$ cat config.mk
export PLATFORM = asap7
export DESIGN_NAME = alu_arbiter
export DESIGN_NICKNAME = d
export VERILOG_FILES = /design/src/rtl/alu_pkg.sv /design/src/rtl/alu.sv /design/src/rtl/alu_arbiter.sv
export SDC_FILE = /design/constraint.sdc
export NUM_CORES = 1
export LEC_CHECK = 0
export BUFFER_PORTS_ARGS = -buffer_cell BUFx2_ASAP7_75t_R
export CORE_MARGIN = 0.5
export CORE_UTILIZATION = 55
export CORNER = BC
export CTS_BUF_LIST = BUFx16f_ASAP7_75t_R
export DETAILED_ROUTE_END_ITERATION = 6
export GPL_TIMING_DRIVEN = 1
export PLACE_DENSITY = 0.86
export SYNTH_ARGS = -nofsm -noshare
export SYNTH_HDL_FRONTEND = slang
export SYNTH_SLANG_ARGS = --single-unit
$ cat constraint.sdc
# times in ps, capacitances in fF
create_clock -name clk -period 320 [get_ports clk]
set_clock_uncertainty 10 [all_clocks]
set_input_delay 16 -clock clk [delete_from_list [all_inputs] [get_ports clk]]
set_output_delay 16 -clock clk [all_outputs]
set_load 1 [all_outputs]
$ cat src/rtl/alu_pkg.sv
// Shared types and constants for the ALU and the round-robin ALU arbiter.
package alu_pkg;

  localparam int unsigned ALU_W = 8;
  localparam int unsigned OP_W  = 3;

  typedef enum logic [OP_W-1:0] {
    ADD   = 3'b000,
    ADDI  = 3'b001,
    XOR   = 3'b010,
    LOAD  = 3'b011,
    STORE = 3'b100,
    JUMP  = 3'b101,
    CMP   = 3'b110,
    SHF   = 3'b111
  } alu_op_t;

  typedef enum logic [1:0] {
    IDLE = 2'd0,
    EXEC = 2'd1,
    RESP = 2'd2
  } arb_state_t;

  // One captured ALU operation: opcode plus both operands.
  typedef struct packed {
    alu_op_t          op;
    logic [ALU_W-1:0] a;
    logic [ALU_W-1:0] b;
  } alu_req_t;

endpackage

$ cat src/rtl/alu.sv
// Combinational 8-bit ALU: add, xor, pass, compare and left shift with zero flag.
module alu
  import alu_pkg::*;
(
  input  alu_op_t          op,
  input  logic [ALU_W-1:0] a,
  input  logic [ALU_W-1:0] b,
  output logic [ALU_W-1:0] result,
  output logic             zero
);

  always_comb begin
    result = '0;
    case (op)
      ADD, ADDI:   result = a + b;
      XOR:         result = a ^ b;
      LOAD, JUMP:  result = a;
      STORE:       result = b;
      CMP:         result = (a == b) ? '0 : ALU_W'(1);
      // Shift amounts of ALU_W or more push every bit out.
      SHF:         result = (b >= ALU_W'(ALU_W)) ? '0 : (a << b);
      default:     result = '0;
    endcase
    zero = (result == '0);
  end

endmodule

$ cat src/rtl/alu_arbiter.sv
// Round-robin arbiter that sequences N_REQ requesters onto one shared ALU
// and returns tagged, registered results over a valid/ready response channel.
module alu_arbiter
  import alu_pkg::*;
#(
  parameter int unsigned N_REQ = 4,
  parameter int unsigned ID_W  = $clog2(N_REQ)
) (
  input  logic                   clk,
  input  logic                   rst_n,
  input  logic [N_REQ-1:0]       req_valid,
  output logic [N_REQ-1:0]       req_ready,
  input  logic [OP_W*N_REQ-1:0]  req_op,
  input  logic [ALU_W*N_REQ-1:0] req_a,
  input  logic [ALU_W*N_REQ-1:0] req_b,
  output logic                   rsp_valid,
  input  logic                   rsp_ready,
  output logic [ID_W-1:0]        rsp_id,
  output logic [ALU_W-1:0]       rsp_result,
  output logic                   rsp_zero,
  output logic                   busy
);

  arb_state_t       state_q, state_d;
  logic [ID_W-1:0]  ptr_q, ptr_d;
  alu_req_t         cap_q, cap_d;
  logic [ID_W-1:0]  id_q, id_d;
  logic [ID_W-1:0]  rsp_id_q, rsp_id_d;
  logic [ALU_W-1:0] rsp_result_q, rsp_result_d;
  logic             rsp_zero_q, rsp_zero_d;
  logic             rsp_valid_q, rsp_valid_d;
  logic             busy_q, busy_d;

  logic [ID_W-1:0]  gnt_idx;
  logic             gnt_fire_c;
  alu_req_t         gnt_req;
  logic [ALU_W-1:0] alu_result;
  logic             alu_zero;

  // First set valid bit at or after ptr, wrapping from N_REQ-1 back to 0.
  function automatic logic [ID_W-1:0] rr_pick(input logic [N_REQ-1:0] valid,
                                              input logic [ID_W-1:0]  ptr);
    logic [ID_W-1:0] pick;
    logic [ID_W-1:0] idx;
    logic            found;
    pick  = ptr;
    found = 1'b0;
    for (int unsigned k = 0; k < N_REQ; k++) begin
      idx = ID_W'((32'(ptr) + k) % N_REQ);
      if (!found && valid[idx]) begin
        pick  = idx;
        found = 1'b1;
      end
    end
    return pick;
  endfunction

  always_comb begin
    gnt_idx    = rr_pick(req_valid, ptr_q);
    gnt_fire_c = rst_n && (state_q == IDLE) && (|req_valid);
    req_ready  = gnt_fire_c ? (N_REQ'(1) << gnt_idx) : '0;
  end

  // Steer the granted requester's fields onto one capture bus.
  always_comb begin
    gnt_req = '0;
    for (int unsigned i = 0; i < N_REQ; i++) begin
      if (gnt_idx == ID_W'(i)) begin
        gnt_req.op = alu_op_t'(req_op[OP_W*i +: OP_W]);
        gnt_req.a  = req_a[ALU_W*i +: ALU_W];
        gnt_req.b  = req_b[ALU_W*i +: ALU_W];
      end
    end
  end

  alu u_alu (
    .op     (cap_q.op),
    .a      (cap_q.a),
    .b      (cap_q.b),
    .result (alu_result),
    .zero   (alu_zero)
  );

  always_comb begin
    state_d      = state_q;
    ptr_d        = ptr_q;
    cap_d        = cap_q;
    id_d         = id_q;
    rsp_id_d     = rsp_id_q;
    rsp_result_d = rsp_result_q;
    rsp_zero_d   = rsp_zero_q;

    case (state_q)
      IDLE: begin
        if (gnt_fire_c) begin
          state_d = EXEC;
          cap_d   = gnt_req;
          id_d    = gnt_idx;
          ptr_d   = (gnt_idx == ID_W'(N_REQ - 1)) ? '0 : gnt_idx + ID_W'(1);
        end
      end
      EXEC: begin
        state_d      = RESP;
        rsp_result_d = alu_result;
        rsp_zero_d   = alu_zero;
        rsp_id_d     = id_q;
      end
      RESP: begin
        if (rsp_ready) state_d = IDLE;
      end
      default: state_d = IDLE;
    endcase

    rsp_valid_d = (state_d == RESP);
    busy_d      = (state_d != IDLE);
  end

  always_ff @(posedge clk or negedge rst_n) begin
    if (!rst_n) begin
      state_q      <= IDLE;
      ptr_q        <= '0;
      cap_q        <= '0;
      id_q         <= '0;
      rsp_id_q     <= '0;
      rsp_result_q <= '0;
      rsp_zero_q   <= 1'b0;
      rsp_valid_q  <= 1'b0;
      busy_q       <= 1'b0;
    end else begin
      state_q      <= state_d;
      ptr_q        <= ptr_d;
      cap_q        <= cap_d;
      id_q         <= id_d;
      rsp_id_q     <= rsp_id_d;
      rsp_result_q <= rsp_result_d;
      rsp_zero_q   <= rsp_zero_d;
      rsp_valid_q  <= rsp_valid_d;
      busy_q       <= busy_d;
    end
  end

  assign rsp_valid  = rsp_valid_q;
  assign rsp_id     = rsp_id_q;
  assign rsp_result = rsp_result_q;
  assign rsp_zero   = rsp_zero_q;
  assign busy       = busy_q;

endmodule
# ---- Word level (Yosys, flattened, before mapping)
# Cells that the tools add are included.
dict set report word_totals {
  word_cells 81
  output_inout_bits 17
  regBits 38
  mem_bits_rw 0
  inputBits 83
  latch_bits 0
  romBits 0
  mem_count 0
}
dict set report op_classes {
  n_bitwise 1
  n_addsub 5
  magnitude_cmp 5
  mul 0
  muxes 26
  n_eq_ne 14
  reduce_logical 17
  div 0
  shift 2
}
# op n
set op_table {}
lappend op_table {{2-to-1 mux 19 bit} 4}
lappend op_table {{case mux 8 bit (6 select lines)} 1}
lappend op_table {{== test 3 bit (second input constant)} 4}
lappend op_table {{less-than comparator 2 x 3 -> 1 bit (second input constant)} 4}
lappend op_table {{2-to-1 mux 2 bit} 6}
lappend op_table {{adder 8 bit} 1}
lappend op_table {{binary-select mux 1 bit (select 2 bit)} 4}
lappend op_table {{== test 2 bit (second input constant)} 4}
lappend op_table {{== test 8 bit} 1}
lappend op_table {{>= comparator 8 x 4 -> 1 bit (second input constant)} 1}
lappend op_table {{zero test 8 bit} 1}
lappend op_table {{2-to-1 mux 1 bit} 8}
lappend op_table {{2-to-1 mux 8 bit} 1}
lappend op_table {{<< shifter 8 x 8 -> 8 bit} 1}
lappend op_table {{bitwise XOR 8 bit} 1}
lappend op_table {{== test 3 x 2 -> 1 bit (second input constant)} 2}
lappend op_table {{case mux 2 bit (3 select lines)} 1}
lappend op_table {{logical AND 1 bit} 5}
lappend op_table {{adder 2 x 1 -> 2 bit (second input constant)} 2}
lappend op_table {{adder 2 bit (second input constant)} 2}
lappend op_table {{== test 2 x 1 -> 1 bit (second input constant)} 2}
lappend op_table {{zero test 2 bit} 2}
lappend op_table {{2-to-1 mux 4 bit} 1}
lappend op_table {{OR reduction 2 bit} 2}
lappend op_table {{7 further kinds} 9}

# ---- Depth between registers and ports, before layout
# Gate-level depths: netlist (run 1).
dict set report depth {
  ltp_word 17
  mapped_depth 10
  depth_no_buf 9
}

# ---- Cells and area by module
# Synthesis (run 1) repeated with hierarchy kept, for this count alone.
dict set report unflattened {
  cells_unflattened 443
  hier_area_um2 53.756
}
# module seq_area_each_um2 instances area_per_inst_um2 cells_each
set modules_own_cells {}
lappend modules_own_cells {alu_arbiter 14.026 1 34.802 254}
lappend modules_own_cells {alu 0.000 1 18.954 189}

# ---- Worst setup path before layout (run 1)
# OpenSTA, ideal clock, no wires.
dict set report synth_path {
  kind {register to register}
  from {register cap_q[0] (netlist name)}
  to {register rsp_zero_q (netlist: rsp_zero)}
  path_slack_ps 40.8
  required_ps 295.0
  arrival_time_ps 254.2
  stages_incl_launch_ff 11
  cell_sequence {DFFASRHQNx1 BUFx2 NOR2x1 FAx1 MAJx2 MAJx2 MAJx2 MAJx2 XNOR2x2 AO32x1 AO32x1}
}
dict set report synth_between {
  elab_chain_cells 4
}
# element line_no
set synth_lines {}
lappend synth_lines {{start: declaration} alu_arbiter.sv:26} ;# alu_req_t cap_q, cap_d;
lappend synth_lines {{start signal: assignment} alu_arbiter.sv:132} ;# cap_q <= cap_d;
lappend synth_lines {{>= comparator 8 x 4 -> 1 bit (tied with other cells)} alu.sv:21} ;# SHF: result = (b >= ALU_W'(ALU_W)) ? '0 : (a << b);
lappend synth_lines {{2-to-1 mux 8 bit or 2-to-1 mux 1 bit (tied branches)} {alu.sv:21, alu.sv:19}}
lappend synth_lines {{case mux 8 bit (6 select lines) (*)} alu.sv:14} ;# case (op)
lappend synth_lines {{zero test 8 bit (*)} alu.sv:24} ;# zero = (result == '0);
lappend synth_lines {{end signal: assignment} alu_arbiter.sv:136} ;# rsp_zero_q <= rsp_zero_d;
lappend synth_lines {{end: declaration} alu_arbiter.sv:30} ;# logic rsp_zero_q, rsp_zero_d;
# Every way passes the cells marked *; elsewhere a longest branch is shown, timed or not.
# A chain may end at the register's enable or synchronous reset.

# ---- Worst setup path after layout (run 1)
dict set report layout_path {
  from {register cap_q[10] (netlist name)}
  to {register rsp_zero_q (netlist: rsp_zero)}
}
dict set report layout_between {
  elab_chain_cells 4
}
# element line_no
set layout_lines {}
lappend layout_lines {{branches (longest 2 deep; another with adder 8 bit)} n/a}
lappend layout_lines {{case mux 8 bit (6 select lines) (*)} alu.sv:14}
lappend layout_lines {{zero test 8 bit (*)} alu.sv:24}
# Every way passes the cells marked *.

==> results of run 1 <==
[logic make-up (layout without fill, tap and decap cells)]
kind of cell / Yosys count / in the layout
xor gates and xnor gates: 10 / 10
adders and majority gates: 6 / 6
and+or+nand+nor: 130 / 130
other: 1 / 37
DFF: 37 / 37
AOI/OAI and AO/OA: 156 / 156
buffers and inverters: 71 / 157
[routing by layer]
metal | track usage [%] | vias up | routed length, µm
M7 | 0 | - | 0
M6 | 0 | 0 | 0
M5 | 2.88 | 0 | 25
M4 | 4.63 | 35 | 136
M3 | 24.2 | 322 | 550
M2 | 26.8 | 2298 | 392
M1 | - | 1689 | -
[where the power goes]
| part | switching, mW | internal, mW | total, mW | leakage [nW] |
|---|---|---|---|---|
| clock | 0.0758 | 0.145 | 0.221 | 1.73 |
| sequential | 0.111 | 0.293 | 0.404 | 4.27 |
| combinational | 0.593 | 0.644 | 1.24 | 27.9 |
[placed cells by master (no fill, tap or decap), types with 14 or more instances in the layout]
cell	Yosys	layout
BUFx2	29	101
AO21x1	64	64
DFFASRHQNx1	37	37
TIEHIx1	1	37
INVx1	35	35
AND2x2	33	33
NOR2x1	30	30
NAND2x1	28	28
AO222x2	21	21
OA21x2	18	18
OA211x2	17	17
BUFx3	4	14
[worst max path at each step]
stage	startpoint	end	slack, ps
after floorplan	cap_q[0]	rsp_zero	41
after global placement	cap_q[1]	rsp_zero	63
after detailed placement	cap_q[1]	rsp_zero	60
after CTS	cap_q[1]	rsp_zero	57
after global routing	cap_q[9]	rsp_zero	51
final	cap_q[10]	rsp_zero	56
[state kept, by name (all words and copies together) (netlist names)]
signal      count
cap_q          19
rsp_zero        1
busy            1
rsp_result      8
ptr_q           2
state_q         1
rsp_id          2
rsp_valid       1
id_q            2
[worst reg2reg max path, delay by kind of cell (launching register included)]
family | cells | stage delay [ps]
adders and majority gates | 4 | 102
xor gates and xnor gates | 1 | 20
DFF | 1 | 76
AOI/OAI and AO/OA | 2 | 40
[stage by stage]
stage               utilization [%]  area, µm²  hold WS [ps]  std cells  total power, mW
floorplan                         -       52.6         -10.9        447             1.50
global placement               66.7       60.2          23.5        594             1.61
detailed placement             66.7       60.2          24.0        594             1.63
CTS                            68.8       62.1          2.09        603             1.85
global route                   68.8       62.1          2.97        603             1.92
finish                         68.8       62.1          2.60        603             1.86
[what timing repair did]
item / 4_1_cts / 5_1_grt
endpoints found under the hold margin: 12 / 0
hold buffers: 2 / 0
setup endpoints to repair: 0 / 0
setup buffers: 0 / 0
[synthesized netlist by cell type, types with 12 or more instances]
cell         instances
BUFx2               29
NAND2x1             28
AND2x2              33
AND3x1              12
OA211x2             17
AO21x1              64
NOR2x1              30
INVx1               35
DFFASRHQNx1         37
OA21x2              18
AO222x2             21
[area by class of cell]
cell class                      count  area [µm²]  share of cell area, %
Inverter                           35        1.53                   2.46
Tap cell                           70        2.04                   3.28
Sequential cell                    37        14.0                   22.6
Tie cell                           37        1.62                   2.60
Clock buffer                        5        1.60                   2.58
Clock inverter                      2       0.146                  0.235
Multi-Input combinational cell    302        32.6                   52.4
Timing Repair Buffer              115        8.59                   13.8
==> summary.txt, run 1 <==
GRT
  – Vias in the first global route: between 3000 and 4000
  – Largest net degree at the start of global routing: 38
  – Total GRT Usage: a little under an eighth
  – Global-route wire length before repair: 1.76 mm
  – Final global-route overflow total: 0

Cells and area
  – Filler instances: 475
  – Layout Nets: 617
  – Share of cells above drive strength 1: 45.2%
  – Area delta synth->final: 21.8%
  – Ant diodes: 0

Worst setup path
  – Most used cell, CP: MAJx2
  – Reg2Reg Setup Slack: 56 ps
  – Critical-path cell list: MAJx2 -> MAJx2 -> MAJx2 -> MAJx2 -> XNOR2x2 -> AO32x1 -> AO32x1
  – RR Endpoint: rsp_zero
  – Reg2reg start: cap_q[10]
  – WP depth: 7
  – Worst path max stage delay: between 70 and 80 ps
  – WP buf/inv: 0
  – Critical Path RT: 327 ps
  – WS Path Type: flop to flop
  – Slowest stage cell, crit path: DFFASRHQNx1
  – Crit-path leading delay family: adder cells
  – CP Capture Type: flop
  – CP Launch Type: flop
  – Crit-path max FO: 12
  – Worst-case reg-to-reg path depth: 7
  – CP arrival: 271 ps

Drt
  – Final WL: 1.10 mm
  – First DRT Iteration DRCs: 83
  – Residual DRC: 0
  – First-pass DRT Iterations: 4
  – Antenna Nets Post-Route: 0
  – DR WL/cell: 1.83 µm
  – Via density: 7.20
  – Detailed-route via count: about 4300

Timing
  – Fin. Hold Viols: 0
  – RSZ-0062 raised after global routing: false
  – Final Critical Period: 264 ps
  – Final setup margin: 55.7 ps
  – Setup-failing EPs final: 0
  – Final period util: 82.6%
  – Fmax achieved: about 3800 MHz
  – Headroom to the max-slew limit: roughly 64%
  – TNS Setup: 0 ps
  – Pins Over Slew Limit: 0
  – Tightest Pin Transition: 115 ps

Clock network
  – Worst skew pair latency: 32 ps
  – Post-cts sizing count: 0
  – Num CTS Buffers: 5
  – Clk root buf: BUFx16f
  – CTS clock-pin slew for the worst setup and hold paths: ~9.0 ps
  – Sink Count: 37
  – CTS H-tree lvls: 2
  – CTS tree: done
  – Clock tree buffer depth: 2

Worst hold path
  – Worst hold path class: input pin to flop
  – Worst hold endpoint: rsp_valid
  – Worst Hold Depth: 4
  – Worst Hold Launch: rsp_ready

Die
  – Initial Utilization: 56.5%
  – Row Count: 35
  – Die X: 10.6 µm
  – I/O pin total: 100
  – Die Span Y: 10.6 µm
  – Core area: 90.3 µm²
  – Die area: 113 µm²

Yosys
  – Simple-Gate Fraction of Synth Area: 23.3%
  – Yosys Warn Count: 1
  – Xor-xnor portion of the synthesized cell area: 3.14%
  – Biggest area consumer among synthesized cells: DFFASRHQNx1
  – Synth unique cells: 39
  – Yosys reg bits: 37
  – Synth Flop Type: DFFASRHQNx1
  – Cells after Synth: 411
  – Synthesized cell area: a little over 50 µm²
  – Largest family of logic cells by synthesized area: compound AO/OA/AOI/OAI gates
  – Synth top area cells: DFFASRHQNx1 27%, AO21x1 11%, AO222x2 7.2%
  – Adder-cell share of the synthesized area: 1.69%
  – Asr flop ratio synth: 100%
  – Compound-cell area share of the yosys netlist: 35.7%
  – Seq/Total Area, Yosys: 27.5%
  – Post-Syn Area per Cell: 0.124 µm²
  – Top cell type's share of synthesized area: 27.5%

Placed design
  – Pre-CTS WS: 59.9 ps
  – Hpwl dp: approximately 860 µm
  – Number of port buffers: 99
  – GPL Wtd Cong: 0.658

Power
  – Cell Pwr Density: 30000 nW/µm²
  – Lkg Pwr: 33.9 nW
  – Max IR drop VDD: 0.00813 V

Job
  – Max cap viols: 0

Status
  – Status: complete, no violations
Note: power is estimated with default switching activity, not from simulation.
==> run 2, diff against run 1 <==
Settings changed: ABC_AREA set to 1, CORE_UTILIZATION 55 to 57.
Clock period 320 ps to 275 ps, I/O delays scaled along.
==> run 2 against run 1 <==
  * The run now ends with negative hold slack, negative setup slack unresolved
  * Worst hold slack worse by 2.9 ps
  * Largest cell class unchanged
  * Highest routed layer unchanged
  * Die area up 16%
  * Clock-buffer cell count unchanged
  * Critical path type is now flop to primary output
  * Routed wire length up 73%
  * Area after synthesis up 22%
  * Setup slack worse by 90 ps
==> summary.txt, run 2 <==
Status
  – Status: complete, but fails checks (was complete, no violations)
  – Failing checks: negative hold slack, negative setup slack

Clock network
  – CTS H-tree lvls: 2 (unchanged)
  – Num CTS Buffers: 5 (unchanged)
  – CTS clock-pin slew for the worst setup and hold paths: 9 ps (about the same)
  – CTS tree: done (unchanged)
  – Clock tree buffer depth: 2 (unchanged)
  – Worst skew pair latency: 32 ps (about the same)
  – Sink Count: 37 (unchanged)
  – Clk root buf: BUFx16f (unchanged)

Drt
  – Final WL: 1.91 mm (was 1.10 mm)
  – M2 wire length: 548 µm (was 392 µm)
  – DR WL/cell: 2.31 µm (was 1.83 µm)
  – Wire length on M4: 241 µm (was 136 µm)
  – Detailed-route via count: 5943 (was 4344)
  – First DRT Iteration DRCs: 102 (was 83)
  – First-pass DRT Iterations: 4 (unchanged)
  – Residual DRC: 0 (unchanged)
  – Via density: 7.19 (was 7.20)
  – M3 WL post-DR: 1.04 mm (was 550 µm)
  – Antenna Nets Post-Route: 0 (unchanged)

Cells and area
  – Commonest non-fill, non-tap cell in the layout: BUFx2 (unchanged)
  – Multi-input gate area: 42.6 µm² (was 32.6 µm²)
  – Filler instances: 363 (was 475)
  – Area delta synth->final: 35.5% (was 21.8%)
  – Ant diodes: 0 (unchanged)
  – Share of cells above drive strength 1: 38.5% (was 45.2%)
  – Largest reg by FF count: cap_q (unchanged)
  – Most frequent cells in the layout: 136 x BUFx2, 76 x NOR2x1, 73 x INVx1, 59 x NAND2x1, 46 x BUFx3 (was 101 x BUFx2, 64 x AO21x1, 37 x DFFASRHQNx1, 37 x TIEHIx1, 35 x INVx1)
  – Layout Nets: 833 (was 617)
  – Register area: 14.0 µm² (unchanged)
  – Final Util: 79.1% (was 68.8%)
  – Max reg flops: 19 (unchanged)

Yosys
  – Cells after Synth: 527 (was 411)
  – Most frequent cells after synthesis: 83 x NOR2x1, 74 x INVx1, 65 x NAND2x1 (was 64 x AO21x1, 37 x DFFASRHQNx1, 35 x INVx1)
  – Synth Flop Type: DFFASRHQNx1 (unchanged)
  – Synth top area cells: DFFASRHQNx1 23%, NOR2x1 12%, NAND3x1 12% (was DFFASRHQNx1 27%, AO21x1 11%, AO222x2 7.2%)
  – Post-Syn Area per Cell: 0.118 µm² (was 0.124 µm²)
  – Count leader, synth: NOR2x1 (was AO21x1)
  – Seq/Total Area, Yosys: 22.6% (was 27.5%)
  – Biggest area consumer among synthesized cells: DFFASRHQNx1 (unchanged)
  – Yosys reg bits: 37 (unchanged)
  – Synth unique cells: 36 (was 39)
  – Yosys Warn Count: 1 (unchanged)
  – Top cell type's share of synthesized area: 22.6% (was 27.5%)
  – Asr flop ratio synth: 100% (unchanged)
  – Synthesized cell area: 62.1 µm² (was 51.0 µm²)

GRT
  – M4 GRT Util: 3.49% (was 4.63%)
  – M2 global-route usage: 32.8% (was 26.8%)
  – Busiest grt layer: M3 (was M2)
  – Largest net degree at the start of global routing: 38 (unchanged)
  – Global routing usage on M3: 34.6% (was 24.2%)
  – Total GRT Usage: 15.4% (was 12.0%)
  – Global-route wire length before repair: 2.64 mm (was 1.76 mm)
  – Vias in the first global route: 5407 (was 3973)
  – Final global-route overflow total: 0 (unchanged)

Timing
  – RSZ-0062 raised after global routing: true (was false)
  – Final setup margin: -34.5 ps (was 55.7 ps)
  – Fin. Hold Viols: 1 (was 0)
  – Fmax achieved: 3230 MHz
  – Hold_ws: -0.307 ps (was 2.60 ps)
  – Final Critical Period: between 300 and 400 ps
  – Setup-failing EPs final: 26 (was 0)
  – Pins Over Slew Limit: 0 (unchanged)
  – Final period util: 113%
  – Tightest Pin Transition: 101 ps (was 115 ps)
  – TNS Setup: -763 ps (was 0 ps)
  – Headroom to the max-slew limit: 68.3% (was 64.1%)

Worst hold path
  – Worst hold path class: input pin to flop (unchanged)

Worst setup path
  – Critical Path RT: 251 ps (was 327 ps)
  – Reg2Reg Setup Slack: -34 ps (was 56 ps)
  – Crit-path max FO: 5 (was 12)
  – CP arrival: 286 ps (was 271 ps)
  – CP Capture Type: primary output (was flop)
  – CP Launch Type: flop (unchanged)
  – WS Path Type: flop to primary output (was flop to flop)

Placed design
  – GPL Wtd Cong: 0.617 (was 0.658)
  – Number of port buffers: 99 (unchanged)
  – Hpwl dp: 1.10 mm (was 862 µm)

Die
  – Die X: 11.4 µm (was 10.6 µm)
  – I/O pin total: 100 (unchanged)
  – Core area: 106 µm² (was 90.3 µm²)
  – Die Span Y: 11.4 µm (was 10.6 µm)
  – Row Count: 38 (was 35)
  – Initial Utilization: 58.4% (was 56.5%)
  – Die area: 131 µm² (was 113 µm²)

Job
  – Max cap viols: 0 (unchanged)
## run 2: changes by cell type in the layout (fill, tap and decap cells not counted), sizes merged, moves of 36 or more
cell   previous run  this run
NAND2            28        67
INV              37        82
NOR2             30        86
BUF             120       210
AO21             64        28
NAND3             1        45
## run 2: layer usage
metal / share of wire, % / up-vias
M1: - / 2103
M2: 29 / 3126
M3: 54 / 620
M4: 13 / 94
M5: 4.3 / 0
M6: 0 / 0
M7: 0 / -
## run 2: worst max-delay path, cell delays in order, from the launching register on
cell and delay, ps:
DFFASRHQNx1 51, BUFx6f 21, XOR2x1 20, BUFx3 17
OAI21x1 8, NAND2x1 15, NAND3x1 18, INVx1 13
OAI21x1 10, AOI21x1 19, BUFx24 24, AND3x1 19
BUFx3 14
## run 2: cell families (layout without fill, tap and decap cells)
group	after synthesis	after routing	synth area share [%]
AO/OA/AOI/OAI	125	125	22.6
AND/OR/NAND/NOR	246	246	40.8
other	1	37	0.0704
buffers and inverters	105	292	10.6
adder cells (fa/ha/maj)	3	3	0.751
XOR/XNOR	10	10	2.61
flip-flops	37	37	22.6
## run 2: final cells by class
cell class	count	area share, %
Tie cell	37	1.92
Clock inverter	3	0.208
Multi-Input combinational cell	384	50.7
Inverter	79	4.23
Clock buffer	5	1.91
Sequential cell	37	16.7
Timing Repair Buffer	205	21.7
Tap cell	76	2.63
## run 2: per-stage QoR
| stage | area [µm²] | worst slack (ps) | instances | hold WS, ps |
|---|---|---|---|---|
| floorplan | 63.9 | -5.48 | 563 | -13.2 |
| global placement | 74.0 | -7.29 | 747 | 21.6 |
| detailed placement | 74.0 | -15.2 | 747 | 21.4 |
| CTS | 82.2 | -22.8 | 818 | 0.201 |
| global route | 84.1 | -41.9 | 826 | 1.33 |
| finish | 84.1 | -34.5 | 826 | -0.307 |
## run 2: path summary, 6_finish.rpt
kind                                  to     startpoint  cells after the start
min                            cap_q[10]      req_a[18]                      4
max reg2reg                    cap_q[12]       ptr_q[0]                     13
max in group asynchronous  rsp_result[2]          rst_n                      3
min in group asynchronous      cap_q[18]          rst_n                      3
max                         req_ready[2]       ptr_q[0]                     12
min reg2reg                rsp_result[2]  rsp_result[2]                      2
## run 2: repair_timing
item	4_1_cts	5_1_grt
hold buffers	39	2
hold endpoints to repair	20	7
cloned	3	2
setup buffers	22	4
pin swaps	15	25
setup endpoints to repair	24	25
resized for setup	16	21
Power of run 2 is not shown: default switching activity piles up to over one toggle a cycle in this logic, so the estimate is an artifact.
==> run 3, diff against run 2 <==
Settings changed: CORE_MARGIN 0.5 to 1, SYNTH_HIERARCHICAL set to 1, SYNTH_MINIMUM_KEEP_SIZE set to 0.
Clock period 275 ps to 300 ps, I/O delays scaled along.
==> run 3 against run 2 <==
  * The run still ends with negative hold slack, negative setup slack unresolved
  * Flip-flop and latch count did not move
  * Critical path depth rose by 1
  * Non-clock buffer count fell by 26
  * Utilization fell by 4.0 points
  * Clock-buffer cell count did not move
  * Cell area barely moved
  * First-iteration DRC count fell by 24%
  * Critical path type unchanged
  * Critical endpoint is now req_ready[3]
==> summary.txt, run 3 <==
Timing
  – Final period util: 103%
  – Fin. Hold Viols: 2 (was 1)
  – Tightest Pin Transition: 113 ps (was 101 ps)
  – Setup-failing EPs final: 17 (was 26)
  – Final setup margin: -9.10 ps (was -34.5 ps)
  – Headroom to the max-slew limit: 64.7% (was 68.3%)
  – TNS Setup: -53.7 ps (was -763 ps)
  – RSZ-0062 raised after global routing: true (unchanged)
  – Pins Over Slew Limit: 0 (unchanged)
  – Hold_ws: -0.363 ps (was -0.307 ps)
  – Final Critical Period: 309 ps
  – Fmax achieved: 3240 MHz

Worst setup path
  – Critical-path cell list: BUFx6f -> XOR2x2 -> OAI21x1 -> NAND2x1 -> BUFx3 -> NOR3x1 -> OAI21x1 -> BUFx3 -> AOI21x1 -> OAI21x1 -> BUFx6f -> NOR2x2 -> BUFx3 (was BUFx6f -> XOR2x1 -> BUFx3 -> OAI21x1 -> NAND2x1 -> NAND3x1 -> INVx1 -> OAI21x1 -> AOI21x1 -> BUFx24 -> AND3x1 -> BUFx3)
  – CP arrival: 284 ps (was 286 ps)
  – WS Path Type: flop to primary output (unchanged)
  – Slowest stage cell, crit path: DFFASRHQNx1 (unchanged)
  – CP Launch Type: flop (unchanged)
  – Worst path max stage delay: 48 ps (was 51 ps)
  – Crit-path max FO: 7 (was 5)
  – WP buf/inv: 5 (unchanged)
  – Critical Path RT: 275 ps (was 251 ps)
  – Crit-path leading delay family: buffers and inverters (unchanged)
  – CP Capture Type: primary output (unchanged)

Clock network
  – CTS clock-pin slew for the worst setup and hold paths: 11 ps (was 9 ps)
  – Worst skew pair latency: 33 ps (was 32 ps)
  – Num CTS Buffers: 5 (unchanged)
  – Sink Count: 37 (unchanged)
  – CTS tree: done (unchanged)
  – Clk root buf: BUFx16f (unchanged)
  – Clock tree buffer depth: 2 (unchanged)
  – CTS H-tree lvls: 2 (unchanged)

Yosys
  – Cells after Synth: 585 (was 527)
  – Synth unique cells: 31 (was 36)
  – Most frequent cells after synthesis: 108 x INVx1, 102 x NOR2x1, 83 x NAND2x1 (was 83 x NOR2x1, 74 x INVx1, 65 x NAND2x1)
  – Synthesized cell area: 65.2 µm² (was 62.1 µm²)
  – Yosys reg bits: 37 (unchanged)
  – Yosys Warn Count: 33 (was 1)
  – Seq/Total Area, Yosys: 21.5% (was 22.6%)
  – Synth Flop Type: DFFASRHQNx1 (unchanged)
  – Synth top area cells: DFFASRHQNx1 22%, NOR2x1 14%, NAND2x1 11% (was DFFASRHQNx1 23%, NOR2x1 12%, NAND3x1 12%)
  – Biggest area consumer among synthesized cells: DFFASRHQNx1 (unchanged)
  – Asr flop ratio synth: 100% (unchanged)
  – Post-Syn Area per Cell: 0.112 µm² (was 0.118 µm²)
  – Top cell type's share of synthesized area: 21.5% (was 22.6%)
  – Count leader, synth: INVx1 (was NOR2x1)

Cells and area
  – Ant diodes: 0 (unchanged)
  – Largest reg by FF count: cap_q (unchanged)
  – Post-route insts no fill: 864 (was 826)
  – Commonest non-fill, non-tap cell in the layout: BUFx2 (unchanged)
  – Area delta synth->final: 28.9% (was 35.5%)
  – Most frequent cells in the layout: 131 x BUFx2, 103 x INVx1, 99 x NOR2x1, 79 x NAND2x1, 56 x OAI21x1 (was 136 x BUFx2, 76 x NOR2x1, 73 x INVx1, 59 x NAND2x1, 46 x BUFx3)
  – Share of cells above drive strength 1: 33.3% (was 38.5%)
  – Layout Nets: 869 (was 833)
  – Max reg flops: 19 (unchanged)

Worst hold path
  – Worst hold path class: input pin to flop (unchanged)

GRT
  – Total GRT Usage: 11.4% (was 15.4%)
  – Vias in the first global route: 5344 (was 5407)
  – Largest net degree at the start of global routing: 38 (unchanged)
  – Final global-route overflow total: 0 (unchanged)
  – Global-route wire length before repair: 2.44 mm (was 2.64 mm)

Drt
  – First DRT Iteration DRCs: 78 (was 102)
  – Detailed-route via count: 5590 (was 5943)
  – Via density: 6.47 (was 7.19)
  – Residual DRC: 0 (unchanged)
  – Final WL: 1.62 mm (was 1.91 mm)
  – Antenna Nets Post-Route: 0 (unchanged)
  – DR WL/cell: 1.88 µm (was 2.31 µm)
  – First-pass DRT Iterations: 4 (unchanged)

Die
  – Initial Utilization: 58.2% (was 58.4%)
  – Die area: 161 µm² (was 131 µm²)
  – I/O pin total: 100 (unchanged)
  – Row Count: 39 (was 38)
  – Die X: 12.7 µm (was 11.4 µm)
  – Die Span Y: 12.7 µm (was 11.4 µm)
  – Core area: 112 µm² (was 106 µm²)

Placed design
  – Cells after DPL: 796 (was 747)
  – GPL Wtd Cong: 0.577 (was 0.617)
  – Hpwl dp: 1.14 mm (was 1.10 mm)
  – Number of port buffers: 99 (unchanged)
  – Pre-CTS WS: 3.75 ps (was -15.2 ps)

Status
  – Status: complete, but fails checks (unchanged)
  – Failing checks: negative hold slack, negative setup slack (unchanged)

Job
  – Max cap viols: 0 (unchanged)
-- run 3: cell types whose count changed after synthesis, moves of 8 or more --
| cell | change |
|---|---|
| AO21x1 | -12 |
| AND3x1 | -9 |
| NAND3x1 | -29 |
| OA21x2 | -15 |
| AND2x2 | +8 |
| NOR3x1 | +12 |
| NAND2x1 | +18 |
| OAI21x1 | +29 |
| INVx1 | +34 |
| NOR2x1 | +19 |
| AOI22x1 | +9 |
-- run 3: kinds of logic after synthesis --
kind of cell | Yosys count | synth area share [%]
buf+inv | 135 | 10.8
fa+ha+maj | 1 | 0.313
xor+xnor | 12 | 2.95
simple gates | 273 | 42.0
other cells | 1 | 0.0671
compound gates | 126 | 22.4
flops | 37 | 21.5
-- run 3: final cells by class --
type | count | area (µm²)
tie cells | 37 | 1.62
clock buffers | 5 | 1.60
flip-flops and latches | 37 | 14.0
repair buffers | 179 | 14.7
inverters | 113 | 5.15
fillers | 460 | 27.9
multi-input cells | 412 | 44.5
well taps | 78 | 2.27
clock inverters | 3 | 0.262
-- run 3: layer usage --
layer	global-route usage [%]	routed length, µm
M7	0	0
M6	0	3
M5	2.45	76
M4	2.88	180
M3	25.4	873
M2	24.1	488
-- run 3: worst register-to-register path: stages, from the launching register on --
cell,delay [ps]
DFFASRHQNx1,48
BUFx6f,21
XOR2x2,31
OAI21x1,11
NAND2x1,15
BUFx3,18
NOR3x1,10
OAI21x1,14
BUFx3,16
AOI21x1,11
OAI21x1,17
BUFx3,24
OA21x2,24
OAI21x1,9
NAND2x1,9
-- run 3: what timing repair did --
item                                    in CTS  in global routing
cloned                                       1                  1
endpoints found under the setup margin       4                 24
hold buffers                                36                  0
pin swaps                                    9                 13
endpoints found under the hold margin       31                  0
setup buffers                                8                 15
gates resized for setup                     15                 23
-- run 3: path summary, 6_finish.rpt --
check                           startpoint            end  slack, ps  depth (start not counted)
worst max-delay path              ptr_q[0]   req_ready[3]         -9                         13
worst min-delay path             req_b[27]       cap_q[3]       -0.4                          4
worst max register to register    ptr_q[0]       cap_q[4]         -5                         14
min in group asynchronous            rst_n  rsp_result[4]          8                          3
max in group asynchronous            rst_n       cap_q[9]        247                          3
worst min register to register     id_q[1]        id_q[1]         30                          1
-- run 3: stage by stage --
step	area, µm²	util (%)	hold WS, ps
CTS	82.0	73.2	0.0689
detailed placement	76.2	68.0	14.2
floorplan	66.8	-	-11.9
finish	84.1	75.1	-0.363
global route	84.1	75.1	0.124
global placement	76.2	68.0	14.0
Power of run 3 is left out for the same reason.
